<file path="config.mk">
export PLATFORM = ihp-sg13g2
export DESIGN_NAME = bitstream_decoder
export DESIGN_NICKNAME = d
export VERILOG_FILES = /design/src/rtl/bitstream_decoder.sv
export SDC_FILE = /design/constraint.sdc
export NUM_CORES = 1
export LEC_CHECK = 0
export ABC_AREA = 1
export BUFFER_PORTS_ARGS = -buffer_cell sg13g2_buf_2
export CAP_MARGIN = 10
export CORE_ASPECT_RATIO = 0.6
export CORE_MARGIN = 24
export CORE_UTILIZATION = 45
export DETAILED_ROUTE_END_ITERATION = 8
export GPL_TIMING_DRIVEN = 0
export PLACE_DENSITY = 0.66
export SLEW_MARGIN = 20
export SYNTH_ARGS = -nofsm -noshare
export SYNTH_HDL_FRONTEND = slang
export SYNTH_SLANG_ARGS = --single-unit
</file>
<file path="constraint.sdc">
create_clock -name clk -period 1.3 [get_ports clk]
set_input_delay 0.065 -clock clk [delete_from_list [all_inputs] [get_ports clk]]
set_output_delay 0.065 -clock clk [all_outputs]
set_load 0.005 [all_outputs]
</file>
<file path="src/rtl/bitstream_decoder.sv">
// Stochastic-to-binary converter: counts ones on NUM_CH bitstreams over a
// WINDOW-cycle window and presents each count (unipolar or bipolar) via valid/ready.
module bitstream_decoder #(
  parameter int WINDOW  = 512,
  parameter int NUM_CH  = 4,
  parameter int BIPOLAR = 0
) (
  input  logic                                      clk,
  input  logic                                      n_rst,
  input  logic                                      start,
  input  logic [NUM_CH-1:0]                         bits,
  output logic                                      busy,
  output logic                                      out_valid,
  input  logic                                      out_ready,
  output logic [NUM_CH*($clog2(WINDOW)+2)-1:0]      value
);

  // state | meaning
  // IDLE  | waiting for start, bits ignored
  // ACCUM | sampling one bit per channel per cycle for WINDOW cycles
  // HOLD  | result presented, waiting for out_ready
  localparam logic [1:0] IDLE  = 2'd0;
  localparam logic [1:0] ACCUM = 2'd1;
  localparam logic [1:0] HOLD  = 2'd2;

  localparam int CW = $clog2(WINDOW);
  localparam int VW = CW + 2;

  logic [1:0]    state;
  logic [CW-1:0] sample_cnt;
  logic [CW:0]   ones      [NUM_CH];
  logic [CW:0]   ones_next [NUM_CH];
  logic [NUM_CH*VW-1:0] value_next;
  logic          last_sample;

  assign last_sample = (sample_cnt == CW'(WINDOW - 1));

  // ones_next includes the bit taken on this edge so the final sample is counted
  always_comb begin
    value_next = '0;
    for (int k = 0; k < NUM_CH; k++) begin
      ones_next[k] = ones[k] + {{CW{1'b0}}, bits[k]};
      if (BIPOLAR != 0)
        value_next[k*VW +: VW] = ({1'b0, ones_next[k]} << 1) - VW'(WINDOW);
      else
        value_next[k*VW +: VW] = {1'b0, ones_next[k]};
    end
  end

  always_ff @(posedge clk or negedge n_rst) begin
    if (!n_rst) begin
      state      <= IDLE;
      sample_cnt <= '0;
      value      <= '0;
      for (int k = 0; k < NUM_CH; k++) ones[k] <= '0;
    end else begin
      case (state)
        IDLE: begin
          if (start) begin
            state      <= ACCUM;
            sample_cnt <= '0;
            for (int k = 0; k < NUM_CH; k++) ones[k] <= '0;
          end
        end
        ACCUM: begin
          sample_cnt <= sample_cnt + 1'b1;
          for (int k = 0; k < NUM_CH; k++) ones[k] <= ones_next[k];
          if (last_sample) begin
            value <= value_next;
            state <= HOLD;
          end
        end
        HOLD: begin
          if (out_ready) begin
            if (start) begin
              state      <= ACCUM;
              sample_cnt <= '0;
              for (int k = 0; k < NUM_CH; k++) ones[k] <= '0;
            end else begin
              state <= IDLE;
            end
          end
        end
        default: state <= IDLE;
      endcase
    end
  end

  assign busy      = (state == ACCUM);
  assign out_valid = (state == HOLD);

endmodule
</file>
==> results of run 1 <==
-- state kept, by name (all words and copies together), names as in the netlist --
name and cells:
state 2, value 40, sample_cnt 9, ones 40
-- area by class of cell --
type,instances,area (um^2),area share [%]
buffer,22,426,4.02
inverter,79,448,4.22
timing repair buffer,143,1600,15.1
sequential,91,4460,42.0
tie,4,29.0,0.273
multi-input combinational,296,2870,27.0
clock buffer,17,749,7.06
clock inverter,5,27.2,0.256
-- final timing paths --
path / from / end / slack (ns) / depth (start not counted)
setup / recovery: sample_cnt[0] / value[0] / -0.11 / 14
hold / removal: bits[1] / value[11] / 0.03 / 4
setup reg to reg: sample_cnt[0] / value[0] / -0.11 / 14
hold reg to reg: value[13] / value[13] / 0.29 / 2
max in group asynchronous: n_rst / value[13] / 0.66 / 4
min in group asynchronous: n_rst / value[41] / 0.15 / 2
-- power by group --
group | total [uW] | switching [uW] | internal (uW)
Clock | 2730 | 876 | 1850
Combinational | 1450 | 884 | 566
Sequential | 4590 | 224 | 4360
Total | 8770 | 1980 | 6780
-- worst min-delay path, cell delays in order --
cell and delay [ns]:
buf_2 0.07, xor2_1 0.09, nand2_2 0.04, o21ai_1 0.04
-- logic make-up (layout without fill, tap and decap cells) --
kind of cell,Yosys count,after routing
buffers and inverters,101,266
other,1,4
flip-flops,91,91
XOR/XNOR,24,24
AND/OR/NAND/NOR,175,175
AO/OA/AOI/OAI,97,97
-- stage by stage --
| stage | instance area (um^2) | TNS (ns) |
|---|---|---|
| after floorplan | 8090 | 0 |
| after global placement | 8530 | -17.16 |
| after detailed placement | 8780 | -39.36 |
| after CTS | 10400 | -1.90 |
| after global routing | 10600 | -5.94 |
| final | 10600 | -3.14 |
-- routing by layer --
layer   vias up  GRT usage (%)  routed length, um
Metal1     1926              -                  -
Metal3       60           11.1               7490
Metal5        -              0                  0
Metal4        0          0.142                291
Metal2     1659           14.8               8410
-- placed cells by master, fill, tap and decap left out, types with 5 or more instances in the layout --
| cell type | Yosys | routed |
|---|---|---|
| nand2_2 | 39 | 52 |
| buf_1 | 13 | 78 |
| buf_8 | 4 | 10 |
| nand3_1 | 9 | 9 |
| a21oi_2 | 0 | 6 |
| dfrbpq_1 | 91 | 88 |
| o21ai_1 | 84 | 84 |
| xnor2_1 | 20 | 20 |
| nor2_1 | 20 | 18 |
| nor3_2 | 8 | 8 |
| a21oi_1 | 13 | 7 |
| buf_2 | 1 | 58 |
| nor2_2 | 3 | 5 |
| inv_1 | 77 | 80 |
| nand2_1 | 78 | 65 |
| buf_16 | 4 | 30 |
| nand4_1 | 6 | 6 |
-- what timing repair did --
action                                 CTS  global route
setup endpoints to repair               88            87
setup buffers                           50            19
gates resized for setup                 58            27
hold buffers                             2             0
pin swaps                               13            21
endpoints found under the hold margin    2             0
==> summary.md, run 1 <==
| Metric | Value |
|---|---|
| Outcome | `complete, but fails checks` |
| Failing checks | `fanout limit, setup timing` |
| Sequential area share after synthesis | `55.3%` |
| Share of the synthesized area in the top cell type | `55.3%` |
| CORE AREA | `17000 um^2` |
| Starting DRT DRC Count | `223` |
| Fin util | `62.5%` |
| Mean post-synth cell area | `16.5 um^2` |
| Simple-gate area share of the yosys netlist | `19.3%` |
| Clock root buffer | `buf_8` |
| P per Cell Area | `826 nW/um^2` |
| Top cells by area, synth | `dfrbpq_1 55%, o21ai_1 9.4%, nand2_1 7.0%` |
| Placed Cells incl. Taps | `575` |
| Synth Instances | `489` |
| Largest family of logic cells by synthesized area | `simple AND/OR/NAND/NOR gates` |
| Buffers on Ports | `49` |
| Drt drc | `0` |
| Worst EP arrival | `1.57 ns` |
| All-layer global routing usage | `6.41%` |
| CP bufs+invs | `5` |
| Die Area | `33500 um^2` |
| Max Slew Vio Count | `0` |
| Largest net degree at the start of global routing | `17` |
| H-tree depth | `4` |
| Detailed Routing Iterations Pass 1 | `4` |
| Crit path max fanout | `8` |
| Initial Util | `47.5%` |
| Synth Warn # | `1` |
| Power, Total | `8770 uW` |
| Placement Setup Slack | `-0.810 ns` |
| Area growth syn-to-layout | `31.7%` |
| Biggest area consumer among synthesized cells | `dfrbpq_1` |
| Worst path most repeated cell | `nand2_2` |
| Clock Skews | `0.00575 ns` |
| I/O pin total | `54` |
| Mux share of post-synthesis cell area | `0%` |
| Antenna violations before repair | `0` |
| Skew-Pair Late Insertion Delay | `0.30 ns` |
| Fin worst setup slack | `-0.106 ns` |
| Fillers | `838` |
| Fin Hold WS | `0.0341 ns` |
| DR WL/cell | `24.6 um` |
| Antenna-violating nets left | `0` |
| WL final | `16200 um` |
| Worst Setup End Kind | `flip-flop` |
| Die span in x | `221 um` |
| Placer congestion estimate | `0.514` |
| Hold Crit Class | `in -> reg` |
| Top delay family on crit path | `simple AND/OR/NAND/NOR gates` |
| Share of layout cells above drive strength 1 | `27.4%` |
| RSZ-0062 raised after global routing | `yes` |
| Die Ht | `152 um` |
| Final Hold Fails | `0` |
| Non-filler cells in the finished layout | `657` |
| CP Class | `reg -> reg` |
| Max cap viols | `0` |
| Top cells by count, synth | `91 x dfrbpq_1, 84 x o21ai_1, 78 x nand2_1` |
| CTS Buffer Depth | `2` |
| Via density | `5.55` |
| Main synth FF type | `dfrbpq_1` |
| TritonCTS clock tree | `done` |
| Congestion Overflow GR | `0` |
| F_max | `711 MHz` |
| Number of global-route vias before repair | `3777` |
| Num rows | `26` |
| Max incr delay on CP | `0.19 ns` |
| Max-fanout violation count | `1` |
| WP data required | `1.47 ns` |
| Final HPWL DP | `11200 um` |
| # clock sinks | `91` |
| VDD IR max | `0.0248 V` |
| First-pass GRT wire length | `24500 um` |
| Synth cell types | `24` |
| Count leader, synth | `dfrbpq_1` |
| Slew headroom | `89.6%` |
| CTS buffer count | `17` |
| XOR/XNOR Fraction of Synth Area | `4.32%` |
| Synth Cell Area | `8070 um^2` |
| Crit-path cells | `nand2_2 > inv_2 > nand4_1 > nor2_2 > nand2_2 > nor2_2 > nand2_2 > nor2_2 > buf_8 > buf_16 > buf_16 > buf_1 > nand2_2 > o21ai_1` |
| Ant diodes | `0` |
| Final period util | `108%` |
| Startpoint types | `flip-flop` |
| Compound-Gate Fraction of Synth Area | `10.9%` |
| Pleak | `0.490 uW` |
| Post-synthesis register bit count | `91` |
| Final min period | `1.41 ns` |
| Slew @ Worst Pin | `0.262 ns` |
| Critical-path top delay cell | `dfrbpq_2` |
| Clk slew on worst S/H paths | `0.03 ns` |
| Vias after detailed routing | `3645` |
| Final Net Count | `662` |
| Final setup viols | `39` |
| Tap cells | `0` |
No activity file was read; power rests on OpenSTA's default activity.
==> run 2: changes to the inputs <==
CORE_ASPECT_RATIO = 1.2   (was 0.6)
RECOVER_POWER = 50   (was default)
==> run 2 against run 1 <==
The run still ends with fanout limit, setup timing unresolved. Power shrank 0.15%. Clock skew grew 0.0069 ns. Clock power is essentially flat. Via count grew 2.9%. First-iteration DRC count shrank 5.4%. Final area grew 1.0%. Combinational power is essentially flat. Global-route usage is essentially flat. Count of clock-buffer cells in the layout is the same. Setup slack gained 0.084 ns. Critical path depth is the same. Die area shrank 1.1%. Critical endpoint is now value[19].
==> summary.md, run 2 (synthesis gave the netlist of run 1 again) <==
| Metric | Value |
|---|---|
| Final period util | `102% (-6.4 points)` |
| Largest net degree at the start of global routing | `17 (unchanged)` |
| H-tree depth | `4 (unchanged)` |
| Final setup viols | `30 (-23%)` |
| Crit path max fanout | `3 (-5)` |
| Slew @ Worst Pin | `0.241 ns (-0.0210 ns)` |
| RSZ-0062 raised after global routing | `yes` |
| Reg area | `4470 um^2 (about the same)` |
| Sum of negative setup slack | `-0.393 ns (+2.74 ns)` |
| WL Metal3 | `6170 um (-18%)` |
| Wl on Metal2 | `8760 um (+4.2%)` |
| Non-filler cells in the finished layout | `673 (+2.4%)` |
| Worst Setup End Kind | `flip-flop` |
| Startpoint types | `flip-flop` |
| First-pass GRT wire length | `24200 um (-1.2%)` |
| Switching pwr | `1940 uW (-2.1%)` |
| WP data required | `1.48 ns (about the same)` |
| Antenna-violating nets left | `0 (unchanged)` |
| Crit-path cells | `nand2_2 > inv_2 > nand4_1 > nor2_2 > nand2_2 > nor2_2 > nand2_2 > nor2_2 > buf_8 > buf_1 > buf_8 > buf_1 > nor2_1 > a21oi_1` |
| Regs by FF count | `ones: 40 flops, value: 40 flops, sample_cnt: 9 flops` |
| Outcome | `complete, but fails checks` |
| Die Area | `33100 um^2 (-1.1%)` |
| Via density | `5.57 (+0.46%)` |
| WL final | `15500 um (-4.0%)` |
| Metal4 WL | `614 um (+110%)` |
| Final min period | `1.32 ns (-0.0835 ns)` |
| All-layer global routing usage | `6.43% (+0.021 points)` |
| TritonCTS clock tree | `done` |
| Hold Crit Class | `in -> reg` |
| Starting DRT DRC Count | `211 (-5.4%)` |
| Congestion Overflow GR | `0 (unchanged)` |
| Max-fanout violation count | `1 (unchanged)` |
| Clock root buffer | `buf_8` |
| Slew headroom | `90.4% (+0.84 points)` |
| Critical-path top delay cell | `dfrbpq_2` |
| Antenna violations before repair | `0 (unchanged)` |
| Detailed Routing Iterations Pass 1 | `4 (unchanged)` |
| Ant diodes | `0 (unchanged)` |
| Fin worst setup slack | `-0.0227 ns (+0.0835 ns)` |
| Final Net Count | `678 (+2.4%)` |
| Vias after detailed routing | `3751 (+2.9%)` |
| Max Slew Vio Count | `0 (unchanged)` |
| Placed Cells incl. Taps | `577 (+0.35%)` |
| Drt drc | `0 (unchanged)` |
| Failing checks | `fanout limit, setup timing` |
| P per Cell Area | `816 nW/um^2 (-1.2%)` |
| Initial Util | `46.1% (-1.4 points)` |
| Buffers on Ports | `49 (unchanged)` |
| Design Area, Final | `10700 um^2 (+1.0%)` |
| CORE AREA | `17500 um^2 (+3.1%)` |
| Clk network pwr share | `30.9% (-0.2 points)` |
| Die span in x | `170 um (-23%)` |
| Worst EP arrival | `1.50 ns (-0.07 ns)` |
| VDD IR max | `0.00988 V (-60%)` |
| # clock sinks | `91 (unchanged)` |
| Clock Skews | `0.0127 ns (+0.00695 ns)` |
| Internal | `6810 uW (+0.43%)` |
| Max incr delay on CP | `0.19 ns (about the same)` |
| DR WL/cell | `23.1 um (-6.3%)` |
| Net Sw Frac | `22.2% (-0.45 points)` |
| Multi-input gate area | `2840 um^2 (-1.0%)` |
| Placed Area | `8790 um^2 (+0.17%)` |
| Area growth syn-to-layout | `33.0%` |
| Number of global-route vias before repair | `3743 (-0.90%)` |
| Most frequent cells in the layout | `98 x buf_1, 86 x dfrbpq_1, 84 x o21ai_1` |
| I/O pin total | `54 (unchanged)` |
| Placer congestion estimate | `0.496 (-3.5%)` |
| Skew-Pair Late Insertion Delay | `0.30 ns (about the same)` |
| F_max | `756 MHz (+6.3%)` |
| Final Hold Fails | `0 (unchanged)` |
| Power share of the combinational group | `16.7% (+0.2 points)` |
| Final HPWL DP | `10800 um (-3.3%)` |
| Placement Setup Slack | `-0.810 ns (-0.000292 ns)` |
| CTS Buffer Depth | `2 (unchanged)` |
| CP Class | `reg -> reg` |
| Clk slew on worst S/H paths | `0.03 ns (about the same)` |
| Tap cells | `0 (unchanged)` |
| CTS buffer count | `17 (unchanged)` |
| Pleak | `0.513 uW (+4.7%)` |
| Max cap viols | `0 (unchanged)` |
| Die Ht | `195 um (+28%)` |
| Most common cell after layout, fill and taps aside | `buf_1` |
| Reg power frac | `52.4% (about the same)` |
| Num rows | `38 (+46%)` |
| Share of layout cells above drive strength 1 | `25.9% (-1.5 points)` |
| Fillers | `888 (+6.0%)` |
-- run 2: cell count changes in the layout (fill, tap and decap cells not counted), moves of 3 or more --
cell     change
nand2_1      +3
buf_2        -4
buf_8        +3
buf_1       +20
buf_4        -3
nand2_2      -3
inv_2        +3
inv_1        -3
-- run 2: routing by layer --
metal / track usage, % / vias up / part of all wire, %
Metal5: 0 / - / 0
Metal4: 0.371 / 0 / 4.0
Metal3: 9.16 / 91 / 40
Metal2: 17.0 / 1685 / 56
Metal1: - / 1975 / -
-- run 2: critical path, delay by kind of cell (launching register included) --
family	cells	cell delay (ns)
AO/OA/AOI/OAI	1	0.06
buffers and inverters	5	0.36
flip-flops	1	0.19
AND/OR/NAND/NOR	8	0.59
-- run 2: path summary, 6_finish.rpt --
check                                 end          start  slack [ns]  cells past startpoint
worst max-delay path            value[19]  sample_cnt[1]       -0.02                     14
worst min-delay path            value[33]        bits[3]        0.03                      4
worst max register to register  value[19]  sample_cnt[1]       -0.02                     14
worst min register to register  value[41]      value[41]        0.29                      2
max in group asynchronous        ones[39]          n_rst        0.66                      4
min in group asynchronous       value[17]          n_rst        0.27                      3
-- run 2: stage by stage --
step / util [%] / hold slack [ns] / power [uW]
finish: 61.3 / 0.0345 / 8750
global route: 61.3 / 0.0125 / 9120
CTS: 58.8 / 0.00713 / 8600
detailed placement: 50.2 / 0.264 / 5760
global placement: 48.7 / 0.271 / 5660
floorplan: - / 0.162 / 5460
-- run 2: cell type report --
| type | count | share of cell area (%) |
|---|---|---|
| buffer | 21 | 3.48 |
| clock buffer | 17 | 6.99 |
| clock inverter | 5 | 0.254 |
| inverter | 79 | 4.16 |
| multi-input combinational | 296 | 26.5 |
| sequential | 91 | 41.6 |
| tie | 4 | 0.271 |
| timing repair buffer | 160 | 16.7 |
-- run 2: power by group through the flow --
stage,registers [uW],logic [uW],clock network (uW)
final,4590,1460,2710
after global routing,4630,1640,2850
after CTS,4570,1290,2740
after detailed placement,4590,1170,0
after global placement,4580,1090,0
after floorplan,4540,915,0
-- run 2: what timing repair did --
| action | CTS | global route |
|---|---|---|
| gates resized for setup | 47 | 44 |
| hold buffers | 2 | 0 |
| setup buffers | 48 | 36 |
| hold endpoints to repair | 2 | 0 |
| endpoints found under the setup margin | 88 | 85 |
| gates cloned | 0 | 0 |
| pin swaps | 13 | 25 |
==> run 3: changes to the inputs <==
ABC_AREA = default   (was 1)
ABC_CLOCK_PERIOD_IN_PS = 1700   (was default)
PLACE_DENSITY = 0.65   (was 0.66)
clock period = 1.7 ns   (was 1.3 ns; I/O delays follow)
==> run 3 against run 2 <==
The run ends with fanout limit unresolved. Register-to-register slack gained 0.14 ns. Synthesized area grew 9.1%. Via count grew 4.6%. Utilization shrank 6.0 points. Count of clock-buffer cells in the layout is the same. Die area grew 6.7%. Setup slack gained 0.14 ns. Hold slack gained 0.18 ns. Global-route usage grew 0.31 points. Clock power shrank 24%. Sequential share of layout area grew 1.4 points. Sequential power shrank 31%. Critical path type unchanged. Largest power group unchanged.
==> summary.md, run 3 <==
| Metric | Value |
|---|---|
| Outcome | `complete, but fails checks` |
| Critical-path top delay cell | `dfrbpq_1` |
| Top cells by count, synth | `97 x o21ai_1, 91 x dfrbpq_1, 68 x nand2_1` |
| Tap cells | `0 (unchanged)` |
| Skew-Pair Late Insertion Delay | `0.30 ns (about the same)` |
| Placer congestion estimate | `0.507 (+2.3%)` |
| Max cap viols | `0 (unchanged)` |
| Slew headroom | `88.8% (-1.6 points)` |
| Max Slew Vio Count | `0 (unchanged)` |
| Cells on worst reg2reg path | `10 (-4)` |
| Fillers | `1026 (+16%)` |
| Worst EP arrival | `1.74 ns (+0.24 ns)` |
| WL final | `17000 um (+9.3%)` |
| Design Area, Final | `10400 um^2 (-3.5%)` |
| Startpoint types | `flip-flop` |
| Antenna violations before repair | `0 (unchanged)` |
| Most common cell after layout, fill and taps aside | `o21ai_1` |
| Buffers on Ports | `45 (-8.2%)` |
| GRT Metal2 Usage | `17.6% (+0.56 points)` |
| Share of layout cells above drive strength 1 | `11.5% (-14 points)` |
| Detailed Routing Iterations Pass 1 | `4 (unchanged)` |
| Flop2flop setup slack | `0.12 ns (+0.14 ns)` |
| Die Area | `35300 um^2 (+6.7%)` |
| Synth Warn # | `1 (unchanged)` |
| Clock Skews | `0.00764 ns (-0.00506 ns)` |
| Final HPWL DP | `12900 um (+19%)` |
| Sum of negative setup slack | `0 ns (+0.393 ns)` |
| R2r startpoint | `sample_cnt[0]` |
| WP data required | `1.86 ns (+0.38 ns)` |
| Synth Cell Area | `8800 um^2 (+9.1%)` |
| Final period util | `93.0% (-8.7 points)` |
| P per Cell Area | `578 nW/um^2 (-29%)` |
| Post-synthesis register bit count | `91 (unchanged)` |
| All-layer global routing usage | `6.74% (+0.31 points)` |
| Vias after detailed routing | `3924 (+4.6%)` |
| Slew @ Worst Pin | `0.281 ns (+0.0406 ns)` |
| CP Launch Point | `sample_cnt[0]` |
| Final setup viols | `0 (-100%)` |
| Clk slew on worst S/H paths | `0.03 ns (about the same)` |
| Most frequent cells in the layout | `97 x o21ai_1, 91 x dfrbpq_1, 85 x buf_1` |
| Number of global-route vias before repair | `4076 (+8.9%)` |
| Pleak | `0.597 uW (+16%)` |
| Antenna-violating nets left | `0 (unchanged)` |
| DR WL/cell | `27.2 um (+18%)` |
| Regs by FF count | `ones: 40 flops, value: 40 flops, sample_cnt: 9 flops` |
| Die Ht | `201 um (+3.4%)` |
| Drt drc | `0 (unchanged)` |
| CORE AREA | `18800 um^2 (+7.1%)` |
| Count leader, synth | `o21ai_1` |
| Worst path most repeated cell | `buf_8` |
| Ant diodes | `0 (unchanged)` |
| Clock root buffer | `buf_8` |
| I/O pin total | `54 (unchanged)` |
| Fin Hold WS | `0.210 ns (+0.175 ns)` |
| Main synth FF type | `dfrbpq_1` |
| Largest net degree at the start of global routing | `17 (unchanged)` |
| Final Net Count | `629 (-7.2%)` |
| CP Class | `reg -> reg` |
| # clock sinks | `91 (unchanged)` |
| Congestion Overflow GR | `0 (unchanged)` |
| Top cells by area, synth | `dfrbpq_1 51%, o21ai_1 10%, buf_8 5.9%` |
| Post-CTS Setup Inserts | `0 (-100%)` |
| Max incr delay on CP | `0.18 ns (about the same)` |
| Area growth syn-to-layout | `17.7%` |
| Mean post-synth cell area | `17.4 um^2 (+5.2%)` |
| Crit path max fanout | `8 (+5)` |
| Power, Total | `5980 uW (-32%)` |
| Crit-path cells | `buf_8 > and4_1 > buf_8 > buf_1 > nand4_1 > buf_4 > buf_4 > buf_8 > buf_1 > o21ai_1` |
| CTS buffer count | `17 (unchanged)` |
| Fin util | `55.2% (-6.0 points)` |
| Max-fanout violation count | `1 (unchanged)` |
| GR Util Metal3 | `10.3% (+1.1 points)` |
| F_max | `632 MHz (-16%)` |
| VDD IR max | `0.00950 V (-3.9%)` |
| Synth Instances | `507 (+3.7%)` |
| Placed Area | `9530 um^2 (+8.4%)` |
| CTS Buffer Depth | `2 (unchanged)` |
| Metal4 usage | `0.0260% (-0.35 points)` |
| Biggest area consumer among synthesized cells | `dfrbpq_1` |
| Hold Crit Class | `in -> async` |
| GRT Max-Usage Layer | `Metal2` |
| Starting DRT DRC Count | `210 (-0.47%)` |
| Num rows | `39 (+2.6%)` |
| Sequential area share after synthesis | `50.7% (-4.6 points)` |
| Die span in x | `176 um (+3.2%)` |
| Failing checks | `fanout limit` |
| RSZ-0062 raised after global routing | `no` |
| Final min period | `1.58 ns (+0.259 ns)` |
| Via density | `6.29 (+13%)` |
| Synth cell types | `29 (+21%)` |
| Initial Util | `46.9% (+0.88 points)` |
| First-pass GRT wire length | `26600 um (+9.8%)` |
| Final Hold Fails | `0 (unchanged)` |
| Share of the synthesized area in the top cell type | `50.7% (-4.6 points)` |
| Worst Setup End Kind | `flip-flop` |
| TritonCTS clock tree | `done` |
| H-tree depth | `4 (unchanged)` |
## run 3: what timing repair did
action / 4_1_cts / 5_1_grt
hold endpoints to repair: 13 / 0
gates resized for setup: 1 / 1
setup endpoints to repair: 34 / 28
hold buffers: 6 / 0
## run 3: layout make-up
cell class	count	area, um^2	share of cell area [%]
buffer	50	762	7.36
clock buffer	17	749	7.24
clock inverter	5	27.2	0.263
inverter	16	88.9	0.859
multi-input combinational	349	3480	33.6
sequential	91	4460	43.1
tie	4	29.0	0.280
timing repair buffer	92	757	7.31
## run 3: cell families (layout without fill, tap and decap cells)
kind of cell           Yosys count  count (layout)  synth area share [%]
buffers and inverters           66             180                  9.67
AO/OA/AOI/OAI                  141             141                  15.7
other                            1               4                0.0825
multiplexers                     2               2                 0.412
flip-flops                      91              91                  50.7
AND/OR/NAND/NOR                165             165                  16.7
XOR/XNOR                        41              41                  6.76
## run 3: worst max-delay path, delay by kind of cell (launching register included)
family	cells	cell delay, ns
AO/OA/AOI/OAI	1	0.12
buffers and inverters	7	0.81
flip-flops	1	0.18
AND/OR/NAND/NOR	2	0.32
## run 3: metal layers
| layer | share of wire (%) | routed length, um |
|---|---|---|
| Metal2 | 54 | 9110 |
| Metal3 | 43 | 7360 |
| Metal4 | 3.1 | 524 |
| Metal5 | 0 | 0 |
## run 3: where the power goes
part	internal, uW	switching, uW
combinational	351	401
sequential	3050	110
clock	1420	652
## run 3: metrics by stage
| step | cells | setup WS, ns |
|---|---|---|
| floorplan | 510 | 0.668 |
| global placement | 555 | 0.203 |
| detailed placement | 596 | -0.0886 |
| CTS | 624 | 0.0276 |
| global route | 624 | 0.0241 |
| finish | 624 | 0.119 |
## run 3: final timing paths
check | to
setup / recovery | value[24]
hold / removal | value[34]
setup reg to reg | value[24]
hold reg to reg | value[40]
max in group asynchronous | ones[34]
min in group clk | value[40]
